File: config.mk
export PLATFORM = asap7
export DESIGN_NAME = stack_overlap_tracker_flat
export DESIGN_NICKNAME = d
export VERILOG_FILES = /design/src/rtl/stack_overlap_tracker_if.sv /design/src/rtl/stack_overlap_tracker.sv /design/src/flat_wrapper.sv
export SDC_FILE = /design/constraint.sdc
export NUM_CORES = 1
export LEC_CHECK = 0
export ABC_AREA = 0
export BUFFER_PORTS_ARGS = -buffer_cell BUFx2_ASAP7_75t_R
export CAP_MARGIN = 10
export CORE_ASPECT_RATIO = 1.1
export CORE_MARGIN = 2
export CORE_UTILIZATION = 42
export CORNER = BC
export DETAILED_ROUTE_END_ITERATION = 10
export PLACE_DENSITY = 0.64
export SYNTH_ARGS = -nofsm -noshare
export SYNTH_HDL_FRONTEND = slang
export SYNTH_SLANG_ARGS = --single-unit
File: constraint.sdc
# times in ps, capacitances in fF
create_clock -name clk -period 660 [get_ports clk]
set_input_delay 66 -clock clk [delete_from_list [all_inputs] [get_ports clk]]
set_output_delay 66 -clock clk [all_outputs]
set_load 2 [all_outputs]
File: src/rtl/stack_overlap_tracker_if.sv
// Drop/result bus between the moving-block controller, the overlap tracker and the draw/score logic.
// The master modport is the drop source and result sink; the slave modport is the tracker.
interface stack_overlap_tracker_if #(
    parameter int COORD_W  = 9,
    parameter int MAX_ROWS = 16,
    parameter int STREAK_W = 4
);
    localparam int ROW_W = $clog2(MAX_ROWS + 1);

    logic                drop_valid;
    logic                drop_ready;
    logic [COORD_W-1:0]  curr_start;
    logic [COORD_W-1:0]  curr_end;
    logic                result_valid;
    logic                hit;
    logic                perfect;
    logic [COORD_W-1:0]  trim_start;
    logic [COORD_W-1:0]  trim_end;
    logic [COORD_W:0]    trim_size;
    logic [ROW_W-1:0]    row_count;
    logic [STREAK_W-1:0] streak;
    logic                game_over;
    logic                win;

    modport master (
        output drop_valid, curr_start, curr_end,
        input  drop_ready, result_valid, hit, perfect, trim_start, trim_end,
               trim_size, row_count, streak, game_over, win
    );

    modport slave (
        input  drop_valid, curr_start, curr_end,
        output drop_ready, result_valid, hit, perfect, trim_start, trim_end,
               trim_size, row_count, streak, game_over, win
    );
endinterface

File: src/rtl/stack_overlap_tracker.sv
// Block-stacker row intersection: keeps the previous row's extent, trims each dropped row
// against it and tracks stacked rows, perfect-drop streak, game over and win.
module stack_overlap_tracker #(
    parameter int COORD_W     = 9,
    parameter int MAX_ROWS    = 16,
    parameter int STREAK_W    = 4,
    parameter int PERFECT_TOL = 0
) (
    input  logic                   clk,
    input  logic                   reset,
    input  logic                   new_game,
    stack_overlap_tracker_if.slave bus
);
    localparam int                 ROW_W    = $clog2(MAX_ROWS + 1);
    localparam logic [ROW_W-1:0]   ROWS_MAX = ROW_W'(MAX_ROWS);
    localparam logic [COORD_W-1:0] TOL      = COORD_W'(PERFECT_TOL);

    typedef enum logic [1:0] {IDLE, CALC, REPORT, DONE} state_t;

    state_t r_state;
    state_t w_state_next;

    logic                r_drop_ready;
    logic                r_result_valid;
    logic [COORD_W-1:0]  r_cur_s, r_cur_e;
    logic [COORD_W-1:0]  r_prev_s, r_prev_e;
    logic                r_first;
    logic [COORD_W-1:0]  r_os, r_oe;
    logic                r_calc_hit, r_calc_perfect;
    logic                r_hit, r_perfect;
    logic [COORD_W-1:0]  r_trim_s, r_trim_e;
    logic [COORD_W:0]    r_trim_size;
    logic [ROW_W-1:0]    r_row_count;
    logic [STREAK_W-1:0] r_streak;
    logic                r_game_over, r_win;

    logic                w_clear;
    logic                w_accept;
    logic                w_ready_next;
    logic [COORD_W-1:0]  w_os, w_oe, w_start_diff;
    logic                w_hit, w_perfect;
    logic [COORD_W:0]    w_size;
    logic [ROW_W-1:0]    w_rows_inc;
    logic [STREAK_W-1:0] w_streak_inc;

    assign w_clear  = reset | new_game;
    assign w_accept = (r_state == IDLE) && r_drop_ready && bus.drop_valid;

    // The first row has nothing below it, so its overlap is simply itself.
    assign w_os = r_first ? r_cur_s : ((r_prev_s > r_cur_s) ? r_prev_s : r_cur_s);
    assign w_oe = r_first ? r_cur_e : ((r_prev_e < r_cur_e) ? r_prev_e : r_cur_e);
    assign w_hit = (r_cur_e >= r_cur_s) && (w_os <= w_oe);
    assign w_start_diff = (r_cur_s >= r_prev_s) ? (r_cur_s - r_prev_s) : (r_prev_s - r_cur_s);
    assign w_perfect = w_hit && !r_first && (w_start_diff <= TOL) &&
                       ((r_cur_e - r_cur_s) == (r_prev_e - r_prev_s));

    assign w_size       = {1'b0, r_oe} - {1'b0, r_os} + (COORD_W+1)'(1);
    assign w_rows_inc   = (r_row_count == ROWS_MAX) ? r_row_count : r_row_count + 1'b1;
    assign w_streak_inc = (r_streak == '1) ? r_streak : r_streak + 1'b1;

    always_ff @(posedge clk) begin
        if (w_clear) begin
            r_state <= IDLE;
        end else begin
            r_state <= w_state_next;
        end
    end

    always_comb begin
        w_state_next = r_state;
        w_ready_next = 1'b0;
        unique case (r_state)
            IDLE:    if (w_accept) w_state_next = CALC;
            CALC:    w_state_next = REPORT;
            REPORT:  w_state_next = (!r_calc_hit || (w_rows_inc == ROWS_MAX)) ? DONE : IDLE;
            DONE:    w_state_next = DONE;
            default: w_state_next = IDLE;
        endcase
        w_ready_next = (w_state_next == IDLE);
    end

    // Results are registered on the REPORT edge so the pulse and the updated counters appear together.
    always_ff @(posedge clk) begin
        if (w_clear) begin
            r_drop_ready   <= 1'b0;
            r_result_valid <= 1'b0;
            r_cur_s        <= '0;
            r_cur_e        <= '0;
            r_prev_s       <= '0;
            r_prev_e       <= '0;
            r_first        <= 1'b1;
            r_os           <= '0;
            r_oe           <= '0;
            r_calc_hit     <= 1'b0;
            r_calc_perfect <= 1'b0;
            r_hit          <= 1'b0;
            r_perfect      <= 1'b0;
            r_trim_s       <= '0;
            r_trim_e       <= '0;
            r_trim_size    <= '0;
            r_row_count    <= '0;
            r_streak       <= '0;
            r_game_over    <= 1'b0;
            r_win          <= 1'b0;
        end else begin
            r_drop_ready   <= w_ready_next;
            r_result_valid <= 1'b0;
            unique case (r_state)
                IDLE: begin
                    if (w_accept) begin
                        r_cur_s <= bus.curr_start;
                        r_cur_e <= bus.curr_end;
                    end
                end
                CALC: begin
                    r_os           <= w_os;
                    r_oe           <= w_oe;
                    r_calc_hit     <= w_hit;
                    r_calc_perfect <= w_perfect;
                end
                REPORT: begin
                    r_result_valid <= 1'b1;
                    r_hit          <= r_calc_hit;
                    r_perfect      <= r_calc_perfect;
                    if (r_calc_hit) begin
                        r_trim_s    <= r_os;
                        r_trim_e    <= r_oe;
                        r_trim_size <= w_size;
                        r_prev_s    <= r_os;
                        r_prev_e    <= r_oe;
                        r_first     <= 1'b0;
                        r_row_count <= w_rows_inc;
                        r_streak    <= r_calc_perfect ? w_streak_inc : '0;
                        if (w_rows_inc == ROWS_MAX) r_win <= 1'b1;
                    end else begin
                        r_trim_s    <= '0;
                        r_trim_e    <= '0;
                        r_trim_size <= '0;
                        r_streak    <= '0;
                        r_game_over <= 1'b1;
                    end
                end
                default: ;
            endcase
        end
    end

    assign bus.drop_ready   = r_drop_ready;
    assign bus.result_valid = r_result_valid;
    assign bus.hit          = r_hit;
    assign bus.perfect      = r_perfect;
    assign bus.trim_start   = r_trim_s;
    assign bus.trim_end     = r_trim_e;
    assign bus.trim_size    = r_trim_size;
    assign bus.row_count    = r_row_count;
    assign bus.streak       = r_streak;
    assign bus.game_over    = r_game_over;
    assign bus.win          = r_win;
endmodule

File: src/flat_wrapper.sv
// flat-port wrapper written by rule: the top's interface ports become plain ports
module stack_overlap_tracker_flat 
#(
    parameter int COORD_W     = 9,
    parameter int MAX_ROWS    = 16,
    parameter int STREAK_W    = 4,
    parameter int PERFECT_TOL = 0
)
  (clk, reset, new_game, bus_drop_valid, bus_curr_start, bus_curr_end, bus_drop_ready, bus_result_valid, bus_hit, bus_perfect, bus_trim_start, bus_trim_end, bus_trim_size, bus_row_count, bus_streak, bus_game_over, bus_win);
  stack_overlap_tracker_if #(.COORD_W(COORD_W), .MAX_ROWS(MAX_ROWS), .STREAK_W(STREAK_W)) bus_i ();
  input  logic clk;
  input  logic reset;
  input  logic new_game;
  input wire logic [$bits(bus_i.drop_valid)-1:0] bus_drop_valid;
  input wire logic [$bits(bus_i.curr_start)-1:0] bus_curr_start;
  input wire logic [$bits(bus_i.curr_end)-1:0] bus_curr_end;
  output wire logic [$bits(bus_i.drop_ready)-1:0] bus_drop_ready;
  output wire logic [$bits(bus_i.result_valid)-1:0] bus_result_valid;
  output wire logic [$bits(bus_i.hit)-1:0] bus_hit;
  output wire logic [$bits(bus_i.perfect)-1:0] bus_perfect;
  output wire logic [$bits(bus_i.trim_start)-1:0] bus_trim_start;
  output wire logic [$bits(bus_i.trim_end)-1:0] bus_trim_end;
  output wire logic [$bits(bus_i.trim_size)-1:0] bus_trim_size;
  output wire logic [$bits(bus_i.row_count)-1:0] bus_row_count;
  output wire logic [$bits(bus_i.streak)-1:0] bus_streak;
  output wire logic [$bits(bus_i.game_over)-1:0] bus_game_over;
  output wire logic [$bits(bus_i.win)-1:0] bus_win;
  assign bus_i.drop_valid = bus_drop_valid;
  assign bus_i.curr_start = bus_curr_start;
  assign bus_i.curr_end = bus_curr_end;
  assign bus_drop_ready = bus_i.drop_ready;
  assign bus_result_valid = bus_i.result_valid;
  assign bus_hit = bus_i.hit;
  assign bus_perfect = bus_i.perfect;
  assign bus_trim_start = bus_i.trim_start;
  assign bus_trim_end = bus_i.trim_end;
  assign bus_trim_size = bus_i.trim_size;
  assign bus_row_count = bus_i.row_count;
  assign bus_streak = bus_i.streak;
  assign bus_game_over = bus_i.game_over;
  assign bus_win = bus_i.win;
  stack_overlap_tracker #(.COORD_W(COORD_W), .MAX_ROWS(MAX_ROWS), .STREAK_W(STREAK_W), .PERFECT_TOL(PERFECT_TOL)) u_core (.clk(clk), .reset(reset), .new_game(new_game), .bus(bus_i));
endmodule
[Word level (Yosys, flattened, before mapping)]
Cells that the tools add are included.
Operators by class
  bitwise gates (word level): 2
  muxes and demuxes: 16
  $lt $le $gt $ge: 6
  reduce and logical (&&, ||, !) cells: 16
  add/sub/neg operators: 8
  equal/unequal tests: 8
Operators with widths (number)
  $mux W9: 7
  $sub A9 B9 Y9: 4
  $ge A9 B9 Y1: 2
  $mux W4: 3
  $add A10 B1 Y10 const B: 1
  $eq A5 B5 Y1 const B: 2
  $mux W10: 1
  $sub A9 B9 Y10: 1
  $eq A9 B9 Y1: 1
  $gt A9 B9 Y1: 1
  $le A9 B1 Y1 const B: 1
  $le A9 B9 Y1: 1
  $lt A9 B9 Y1: 1
  $pmux W2 S4: 1
  $reduce_and A2 Y1: 4
  $logic_and A1 B1 Y1: 6
  $add A5 B1 Y5 const B: 1
  $mux W5: 1
  $add A4 B1 Y4 const B: 1
  $eq A2 B2 Y1 const B: 2
  $eq A4 B4 Y1 const B: 1
  $logic_not A2 Y1: 2
  $mux W2: 2
  $ne A3 B3 Y1 const B: 1
  7 further kinds: 8
Storage, ports and cells
  output and inout port bits: 43
  logic and storage cells: 77
  flip-flop bits (word level): 102
  input port bits: 22

[Logic depth before layout (Yosys ltp)]
Gate-level depths: netlist (run 1).
  depth in word-level cells: 8
  mapped depth: 18
  depth with buffers taken out: 18

[Worst setup path before layout (run 1)]
No wires, ideal clock.
  kind: reg-to-reg
  from: register u_core.r_prev_s[0]
  to: register u_core.r_calc_perfect
  arrival: 432.8 ps
  path slack: 212.4 ps
  library setup time: 14.8 ps
  stages on the path, launching flop included: 19
  required time: 645.2 ps
  buffers on the path: 0
  clock period less this slack: 447.6 ps
  cells stage by stage: DFFHQNx1 > INVx1 > AND2x2 > FAx1 > INVx1 > FAx1 > INVx1 > FAx1 > FAx1 > FAx1 > FAx1 > FAx1 > XNOR2x2 > XNOR2x2 > XNOR2x2 > OR5x1 > OR5x1 > OR5x1 > OAI21x1
Between the ends
  word-level cells in the longest chain between the ends: 8
  elaborated cells between the ends (all ways): 15
  classes of those cells: add/sub (3); order compare (4); eq/ne (1); mux (3); reduce/logical (4)
RTL lines
  start, declared: line stack_overlap_tracker.sv:26  | logic [COORD_W-1:0] r_prev_s, r_prev_e;
  start signal, assigned: line stack_overlap_tracker.sv:129  | r_prev_s <= r_os;
  $gt A9 B9 Y1: line stack_overlap_tracker.sv:50  | assign w_os = r_first ? r_cur_s : ((r_prev_s > r_cur_s) ? r_prev_s : r_cur_s);
  $mux W9 (2 in series): line stack_overlap_tracker.sv:50
  $le A9 B9 Y1: line stack_overlap_tracker.sv:52  | assign w_hit = (r_cur_e >= r_cur_s) && (w_os <= w_oe);
  $logic_and A1 B1 Y1: line stack_overlap_tracker.sv:52
  $logic_and A1 B1 Y1 (2 in series): line stack_overlap_tracker.sv:54  | assign w_perfect = w_hit && !r_first && (w_start_diff <= TOL) &&
  $logic_and A1 B1 Y1 (*): line stack_overlap_tracker.sv:54
  end signal, assigned: line stack_overlap_tracker.sv:119  | r_calc_perfect <= w_perfect;
  end, declared: line stack_overlap_tracker.sv:29  | logic r_calc_hit, r_calc_perfect;
Every way passes the cells marked *; elsewhere a longest branch is shown, timed or not.
A chain may end at the register's enable or synchronous reset.

[Final worst setup path (run 1)]
Ends and elaborated chain as after synthesis.

==> out/results.txt, run 1 <==
CP arrival = 517 ps
Sink Count = 102
Avg Vias per Cell = 7.211
Clock Pin Slew Worst Setup and Hold Paths = 24 ps
Register area = 29.74 sq um
PD cells = 4662 nW/um^2
Clock power share = 36.3%
Num CTS Buffers = 9
Maxcap violations = 0
Chip Width = 18.14 microns
IO buf count = 64
Antenna-violating nets left = 0
Cts hold-fix bufs = 0
Leak Pwr = 69.50 nW
Final #Nets = 800
Critical path capture point type = flip-flop
Initial Utilization = 42.73%
Worst VDD drop = 1.244 mV
R2R Path End = u_core.r_calc_perfect
Period utilization = 72.12%
Grt ovf = 0
M4 WL post-DR = 119 microns
CP Class = reg2reg
Fillers = 1111
GRT Total Usage = 6.537%
Final Power = 0.0004663 W
Crit path required time = 701 ps
M3 WL = 950 microns
Post-synth top area cell = DFFHQNx1
Drt pass-1 iters = 4
Area occupied by multi-input gates = 54.65 sq um
Clk root buf = BUFx4
CP startpoint = u_core.r_prev_s[0]
Placed cell count = 863
Net Sw Frac = 26.13%
Fin worst setup slack = 184.0 ps
Hpwl dp = 1506 microns
Min Tclk post-route = 476.0 ps
Worst hold path class = in2reg
Final count of hold timing violations = 0
Post-Syn Instances = 720
Synth-to-layout area growth = 8.338%
Setup TNS Final = 0 ps
Global placement routability congestion = 0.5799
Die Span Y = 19.55 microns
CP Launch Type = flip-flop
Share of cells above drive strength 1 = 41.36%
WL final = 1922 microns
Setup Buffers After CTS = 0
IO Pins = 65
Worst-Margin Slew = 185.2 ps
Ranking of synthesized cells by area = DFFHQNx1 (32%), OA211x2 (9.2%), NAND2x1 (6.3%), XNOR2x2 (5.6%), AND2x2 (5.1%)
R2R setup slack = 184 ps
Synthesized area = 92.32 sq um
FF+latch count, synth = 102
M2 WL = 788 microns
Max Slew Vio Count = 0
Reg power frac = 50.6%
# DRC = 0
Final setup violation count = 0
Highest Clock Rate = 2101 MHz
Post-cts sizing count = 0
Setup crit end = u_core.r_calc_perfect
Combinational share of power = 13.1%
Die footprint = 354.6 sq um
FP Rows = 57
Outcome = completed
Top_reg_cell synth = DFFHQNx1
Critical R2R Launch = u_core.r_prev_s[0]
Ys Warns = 1
Worst r2r path cells = 18
P_sw = 0.0001218 W
Worst slew margin = 42.13%
Hold Path Cell Cnt = 2
Synth async-reset ratio = 0%
Longest Clk Path Bufs = 2
Placement Setup Slack = 186.8 ps
Crit-path max FO = 4
Clk Latency, worst-skew pair = 52 ps
Wirelength per Cell = 2.189 microns
Largest net degree at the start of global routing = 92
Vias in the first global route = 5873
Unrepaired setup endpoints after global routing = false
Highest routed layer = M5
Post-synth cell types = 40
Non-Filler Instances = 878
CTS tree = done
Average instance area after synthesis = 0.1282 sq um
DR iter-0 viols = 181
Routed vias = 6331
Core Box Area = 216.1 sq um
Inserted Diodes = 0
H-tree depth = 3
Syn_nets = 760
Post-synthesis sequential area ratio = 32.22%
Setup Skew = 4.178 ps
First-pass GRT wire length = 3008 microns
Most frequent cells after synthesis = DFFHQNx1 (102), INVx1 (102), OA211x2 (73)
Synth top area share = 32.22%
Int Power = 0.0003444 W
==> how the worst min path moves through the flow <==
stage / slack [ps] / startpoint / to
2_1_floorplan: 35 / u_core.bus.game_over / u_core.bus.game_over
3_3_place_gp: 36 / u_core.bus.game_over / u_core.bus.game_over
3_5_place_dp: 37 / u_core.bus.game_over / u_core.bus.game_over
4_1_cts: 31 / bus_curr_end[6] / u_core.r_cur_e[6]
5_1_grt: 29 / bus_curr_start[5] / u_core.r_cur_s[5]
6_report: 32 / bus_curr_end[6] / u_core.r_cur_e[6]
==> cells in the final DEF, fill, tap and decap left out, types with 10 or more instances in the layout <==
cell        n
AND2x2     54
AND3x1     10
AO21x1     40
AO22x1     26
AOI21x1    10
BUFx2      64
DFFHQNx1  102
FAx1       18
INVx1     102
MAJx2      12
NAND2x1    67
NOR2x1     12
OA211x2    73
OA21x2     21
OR2x2      10
OR3x1      15
XNOR2x2    32
XOR2x2     16
==> state kept, by name, indices dropped and copies added (netlist names), 4 cells and up <==
register / flops
u_core.bus.row_count: 5
u_core.bus.streak: 4
u_core.bus.trim_end: 9
u_core.bus.trim_size: 10
u_core.bus.trim_start: 9
u_core.r_cur_e: 9
u_core.r_cur_s: 9
u_core.r_oe: 9
u_core.r_os: 9
u_core.r_prev_e: 9
u_core.r_prev_s: 9
==> per-layer routing <==
metal / vias up / GRT usage [%]
M4: 49 / 1.567
M6: 0 / 0
M7: - / 0
M2: 3500 / 14.94
M3: 304 / 13.29
M5: 0 / 1.895
M1: 2478 / -
==> stage by stage <==
step                      instance area, sq um  hold slack (ps)  utilization (%)
after floorplan                          92.32            35.36                -
after global placement                   97.34            36.37            45.05
after detailed placement                 97.34            36.85            45.05
after CTS                                100.0            30.97            46.29
after global routing                     100.0            28.96            46.29
final                                    100.0            31.92            46.29
==> cell type report <==
class | instances | share of cell area, %
clock buffers | 11 | 1.793
flip-flops and latches | 102 | 29.74
clock inverters | 4 | 0.8892
multi-input cells | 474 | 54.64
repair buffers | 67 | 4.927
inverters | 106 | 4.694
well taps | 114 | 3.324
==> power by group through the flow <==
stage	combinational, W	sequential [W]	clock (W)
after floorplan	0.0000566	0.000245	0
final	0.0000611	0.000236	0.000169
after global routing	0.0000633	0.000236	0.000178
after global placement	0.0000605	0.000246	0
after CTS	0.0000610	0.000236	0.000171
after detailed placement	0.0000608	0.000246	0
==> worst max-delay path: stages, from the launching register on <==
cell and delay [ps]:
DFFHQNx1 51, INVx1 15, AND2x2 20, FAx1 15, INVx1 12, FAx1 17, INVx1 13, FAx1 23
FAx1 25, FAx1 30, FAx1 26, FAx1 39, XNOR2x2 29, XNOR2x2 21, XNOR2x2 24, OR5x1 25
OR5x1 32, OR5x1 36, OAI21x1 10
==> kinds of logic after synthesis <==
logic type      share of synthesized area [%]
flops                                   32.22
xor+xnor                                8.907
fa+ha+maj                               5.685
buf+inv                                 8.591
compound gates                          26.12
simple gates                            18.48
(Power assumes the default switching activity.)
==> run 2, diff against run 1 <==
PLACE_DENSITY = 0.66   (was 0.64)
clock period = 390 ps   (was 660 ps; I/O delays follow)
==> run 2 against run 1 <==
The flow now finishes with violations (negative setup slack). Design area grew 1.4%. First-iteration DRC count is 8.8% higher. Non-clock buffer count rose by 23. Maximum frequency is 6.9% higher. Combinational power increased by 75%. Die area unchanged. Critical path depth did not move. Critical endpoint unchanged.
==> out/results.txt, run 2 (synthesized netlist as in run 1, its figures left out) <==
Outcome = finished, violations left
Failing checks = negative setup slack
H-tree depth = 3 (unchanged)
Die Span Y = 19.55 microns (unchanged)
CP peak stage delay = 42 ps (-10 ps)
CP arrival = 486 ps (-31 ps)
Setup Skew = 4.810 ps (+0.6317 ps)
Critical path, cell by cell = INVx1 -> AND2x2 -> FAx1 -> INVx1 -> FAx1 -> INVx1 -> FAx1 -> FAx1 -> FAx1 -> FAx1 -> FAx1 -> XNOR2x2 -> XNOR2x2 -> XNOR2x2 -> OR5x1 -> OR5x1 -> OR5x1 -> OAI21x1
FP Rows = 57 (unchanged)
DR iter-0 viols = 197 (+8.8%)
CP Launch Type = flip-flop
Grt ovf = 0 (unchanged)
Num CTS Buffers = 9 (unchanged)
CTS tree = done
Wirelength per Cell = 2.093 microns (-4.4%)
Sink Count = 102 (unchanged)
Inserted Diodes = 0 (unchanged)
Hpwl dp = 1476 microns (-2.0%)
Final #Nets = 823 (+2.9%)
Final core occ = 46.95% (+0.66 points)
Crit path required time = 431 ps (-270 ps)
Unrepaired setup endpoints after global routing = true
Worst-Margin Slew = 165.5 ps (-19.68 ps)
Cts hold-fix bufs = 0 (unchanged)
Setup TNS Final = -55.30 ps (-55.30 ps)
Chip Width = 18.14 microns (unchanged)
Maxcap violations = 0 (unchanged)
Area occupied by multi-input gates = 54.65 sq um (unchanged)
WL final = 1888 microns (-1.8%)
Routed vias = 6391 (+0.95%)
Max reg flops = 10 (unchanged)
Placed cell count = 886 (+2.7%)
Max Slew Vio Count = 0 (unchanged)
Drt pass-1 iters = 4 (unchanged)
Register area = 29.74 sq um (unchanged)
Largest net degree at the start of global routing = 91 (-1.1%)
First-pass GRT wire length = 2945 microns (-2.1%)
Post-cts sizing count = 0 (unchanged)
Critical path capture point type = flip-flop
Leak Pwr = 72.21 nW (+3.9%)
Initial Utilization = 42.73% (unchanged)
Die footprint = 354.6 sq um (unchanged)
Final count of hold timing violations = 0 (unchanged)
Clock Pin Slew Worst Setup and Hold Paths = 24 ps (about the same)
Fin worst setup slack = -55.30 ps (-239.3 ps)
CP Class = reg2reg
GRT Total Usage = 6.415% (-0.12 points)
Clk root buf = BUFx4
Hold slack = 4.908 ps (-27.01 ps)
Avg Vias per Cell = 7.085 (-1.7%)
Longest Clk Path Bufs = 2 (unchanged)
Worst slew margin = 48.28% (+6.1 points)
Most frequent cells in the layout = INVx1 (102), DFFHQNx1 (102), OA211x2 (73)
Fillers = 1128 (+1.5%)
Non-Filler Instances = 902 (+2.7%)
PD cells = 7430 nW/um^2 (+59%)
Share of cells above drive strength 1 = 43.15% (+1.8 points)
Worst hold path class = in2reg
CP max-delay cell = DFFHQNx1
CP most frequent cell = FAx1
Min Tclk post-route = 445.3 ps (-30.68 ps)
Crit-path max FO = 2 (-2)
Synth-to-layout area growth = 9.886%
Highest Clock Rate = 2246 MHz (+6.9%)
Clk Latency, worst-skew pair = 52 ps (about the same)
Global placement routability congestion = 0.6070 (+4.7%)
Final Power = 0.0007538 W (+62%)
Period utilization = 114.2% (+42 points)
Setup Buffers After CTS = 0 (unchanged)
Vias in the first global route = 5569 (-5.2%)
Core Box Area = 216.1 sq um (unchanged)
IO buf count = 64 (unchanged)
Antenna-violating nets left = 0 (unchanged)
# DRC = 0 (unchanged)
Worst VDD drop = 1.922 mV (+55%)
Final setup violation count = 1 (+1)
IO Pins = 65 (unchanged)
-- run 2: worst paths after layout --
| path | from | end | slack, ps | cells after the start |
|---|---|---|---|---|
| worst max register to register | u_core.r_prev_s[0] | u_core.r_calc_perfect | -55 | 18 |
| worst min register to register | u_core.bus.game_over | u_core.bus.game_over | 38 | 1 |
| worst min-delay path | bus_curr_start[7] | u_core.r_cur_s[7] | 5 | 2 |
| worst max-delay path | u_core.r_prev_s[0] | u_core.r_calc_perfect | -55 | 18 |
-- run 2: final cells by class --
class	count	share of cell area, %
tap	114	3.277
clock buffer	12	1.437
inverter	106	4.628
clock inverter	4	0.6324
multi-input combinational	474	53.87
sequential	102	29.32
timing repair buffer	90	6.841
-- run 2: report_power, final --
part	leakage, nW	total [W]	internal [W]	switching (W)
Sequential	16.8	0.000399	0.000395	0.00000387
Clock	1.54	0.000248	0.000103	0.000145
Combinational	53.9	0.000107	0.0000567	0.0000506
-- run 2: what timing repair did --
item | 4_1_cts | 5_1_grt
setup endpoints to repair | 1 | 1
pin swaps | 1 | 0
endpoints found under the hold margin | 0 | 0
-- run 2: through the flow --
stage                     cell area (sq um)  setup WS, ps
after floorplan                       92.32        -55.71
after global placement                99.35        -52.35
after detailed placement              99.35        -56.98
after CTS                             101.4        -56.43
after global routing                  101.4        -69.72
final                                 101.4        -55.30
-- run 2: critical path, delay by kind of cell (launching register included) --
| family | cells | cell delay [ps] |
|---|---|---|
| xor gates and xnor gates | 3 | 76 |
| AOI/OAI and AO/OA | 1 | 10 |
| DFF | 1 | 42 |
| adders and majority gates | 7 | 171 |
| and+or+nand+nor | 4 | 99 |
| buffers and inverters | 3 | 37 |
-- run 2: layer usage --
metal  global-route usage (%)  wire (microns)
M2                      15.88             800
M3                      12.26             907
M4                      1.601             132
M7                          0               0
M6                          0               0
M5                      1.469              47
==> run 3, diff against run 2 <==
==> constraint.sdc (replaced) <==
# times in ps, capacitances in fF
create_clock -name clk -period 390 [get_ports clk]
set_input_delay 19.5 -clock clk [delete_from_list [all_inputs] [get_ports clk]]
set_output_delay 19.5 -clock clk [all_outputs]
set_load 2 [all_outputs]
==> run 3 against run 2 <==
The flow still finishes with violations (negative setup slack). Flip-flop and latch count unchanged. Non-clock buffer count is 34 higher. Sequential share of layout area fell by 0.70 points. Critical path depth is the same. Hold slack lost 2.1 ps. Die area unchanged. Clock-buffer cell count unchanged. Clock skew decreased by 0.31 ps. Critical path type unchanged. Largest cell class unchanged.
==> out/results.txt, run 3 (synthesized netlist as in run 1, its figures left out) <==
Fillers = 1135 (+0.62%)
Routing usage on M2 = 15.97% (+0.092 points)
Num CTS Buffers = 9 (unchanged)
GRT M3 Usage = 12.49% (+0.22 points)
GRT Total Usage = 6.484% (+0.069 points)
Drt pass-1 iters = 4 (unchanged)
Placement Setup Slack = -56.98 ps (unchanged)
Setup Skew = 4.498 ps (-0.3125 ps)
M2 WL = 800 microns (unchanged)
PD cells = 7326 nW/um^2 (-1.4%)
Worst-Margin Slew = 160.6 ps (-4.905 ps)
Final #Nets = 857 (+4.1%)
Crit-path max FO = 2 (unchanged)
Leak Pwr = 73.69 nW (+2.0%)
Chip Width = 18.14 microns (unchanged)
Wirelength per Cell = 2.036 microns (-2.7%)
CP max-delay cell = DFFHQNx1
Sink Count = 102 (unchanged)
Clk Latency, worst-skew pair = 51 ps (about the same)
FP Rows = 57 (unchanged)
Die footprint = 354.6 sq um (unchanged)
GRT busiest layer = M2
CP top delay family = adder cells
Vias in the first global route = 5718 (+2.7%)
Global placement routability congestion = 0.6070 (unchanged)
H-tree depth = 3 (unchanged)
Routed vias = 6506 (+1.8%)
Min Tclk post-route = 444.8 ps (-0.5401 ps)
Highest Clock Rate = 2248 MHz (+0.12%)
IO Pins = 65 (unchanged)
Clk root buf = BUFx4
Final Power = 0.0007613 W (+1.0%)
Worst VDD drop = 1.928 mV (+0.33%)
Hpwl dp = 1476 microns (unchanged)
Max reg flops = 10 (unchanged)
DR iter-0 viols = 197 (unchanged)
Core Box Area = 216.1 sq um (unchanged)
Post-Place Cell Area = 99.35 sq um (unchanged)
Longest Clk Path Bufs = 2 (unchanged)
Largest net degree at the start of global routing = 91 (unchanged)
Period utilization = 114.0% (-0.14 points)
Clock Pin Slew Worst Setup and Hold Paths = 23 ps (about the same)
Crit path required time = 431 ps (about the same)
Hold slack = 2.805 ps (-2.104 ps)
CP Launch Type = flip-flop
CP most frequent cell = FAx1
First-pass GRT wire length = 2993 microns (+1.6%)
Initial Utilization = 42.73% (unchanged)
Worst hold path class = in2reg
Post-route design area = 103.9 sq um (+2.4%)
Worst slew margin = 49.81% (+1.5 points)
Post-cts sizing count = 0 (unchanged)
Most frequent cells in the layout = INVx1 (102), DFFHQNx1 (102), BUFx2 (99)
Fin worst setup slack = -54.76 ps (+0.5401 ps)
# DRC = 0 (unchanged)
M4 WL post-DR = 136 microns (+3.0%)
Avg Vias per Cell = 6.951 (-1.9%)
CTS tree = done
Antenna-violating nets left = 0 (unchanged)
WP buf/inv = 3 (unchanged)
Final count of hold timing violations = 0 (unchanged)
CP Class = reg2reg
CP arrival = 486 ps (about the same)
IO buf count = 64 (unchanged)
Unrepaired setup endpoints after global routing = true
Final setup violation count = 1 (unchanged)
Synth-to-layout area growth = 12.57%
Maxcap violations = 0 (unchanged)
CP peak stage delay = 41 ps (about the same)
WL final = 1906 microns (+0.95%)
Critical path capture point type = flip-flop
Grt ovf = 0 (unchanged)
Failing checks = negative setup slack
Inserted Diodes = 0 (unchanged)
Setup TNS Final = -54.76 ps (+0.5401 ps)
Outcome = finished, violations left
Max Slew Vio Count = 0 (unchanged)
Die Span Y = 19.55 microns (unchanged)
M3 WL = 916 microns (+0.99%)
Setup Buffers After CTS = 0 (unchanged)
Critical path, cell by cell = INVx1 -> AND2x2 -> FAx1 -> INVx1 -> FAx1 -> INVx1 -> FAx1 -> FAx1 -> FAx1 -> FAx1 -> FAx1 -> XNOR2x2 -> XNOR2x2 -> XNOR2x2 -> OR5x1 -> OR5x1 -> OR5x1 -> OAI21x1
Share of cells above drive strength 1 = 45.50% (+2.4 points)
GRT M4 Usage = 1.534% (-0.067 points)
==> run 3: cell types whose count changed in the layout (fill, tap and decap cells not counted) <==
| cell | before | now |
|---|---|---|
| BUFx2 | 65 | 99 |
==> run 3: worst register-to-register path, stage delays in order, from the launching register on <==
cell	delay [ps]
DFFHQNx1	41
INVx1	10
AND2x2	18
FAx1	15
INVx1	14
FAx1	18
INVx1	14
FAx1	26
FAx1	22
FAx1	30
FAx1	25
FAx1	36
XNOR2x2	31
XNOR2x2	21
XNOR2x2	24
OR5x1	25
OR5x1	26
OR5x1	29
OAI21x1	10
==> run 3: path summary, 6_finish.rpt <==
kind / startpoint / to / slack (ps) / cells past startpoint
max reg2reg: u_core.r_prev_s[0] / u_core.r_calc_perfect / -55 / 18
min: bus_curr_start[1] / u_core.r_cur_s[1] / 3 / 3
min reg2reg: u_core.bus.game_over / u_core.bus.game_over / 38 / 1
max: u_core.r_prev_s[0] / u_core.r_calc_perfect / -55 / 18
==> run 3: report_power, final <==
group	internal, W	switching, W	total (W)
clock	0.000103	0.000145	0.000248
sequential	0.000395	0.00000387	0.000399
combinational	0.0000624	0.0000525	0.000115
total	0.000560	0.000201	0.000761
==> run 3: cell type report <==
class                   count  area, sq um  share of cell area, %
clock buffers              12        1.458                  1.403
clock inverters             4       0.6415                 0.6173
inverters                 106        4.695                  4.517
multi-input cells         474        54.65                  52.58
flip-flops and latches    102        29.74                  28.62
well taps                 114        3.324                  3.199
repair buffers            124        9.419                  9.063
==> run 3: routing by layer <==
metal	vias to the layer above	part of all wire, %
M2	3580	42
M3	281	48
M5	0	2.8
M7	-	0
M4	53	7.1
M6	0	0
M1	2592	-
==> run 3: metrics by stage <==
stage | util (%) | instances
after floorplan | - | 720
after CTS | 48.10 | 936
after detailed placement | 45.98 | 886
final | 48.10 | 936
after global routing | 48.10 | 936
after global placement | 45.98 | 886
==> run 3: what timing repair did <==
action                                  CTS  global route
endpoints found under the hold margin    18             0
pin swaps                                 1             0
hold buffers                             34             0
endpoints found under the setup margin    1             1
cloned                                    0             0
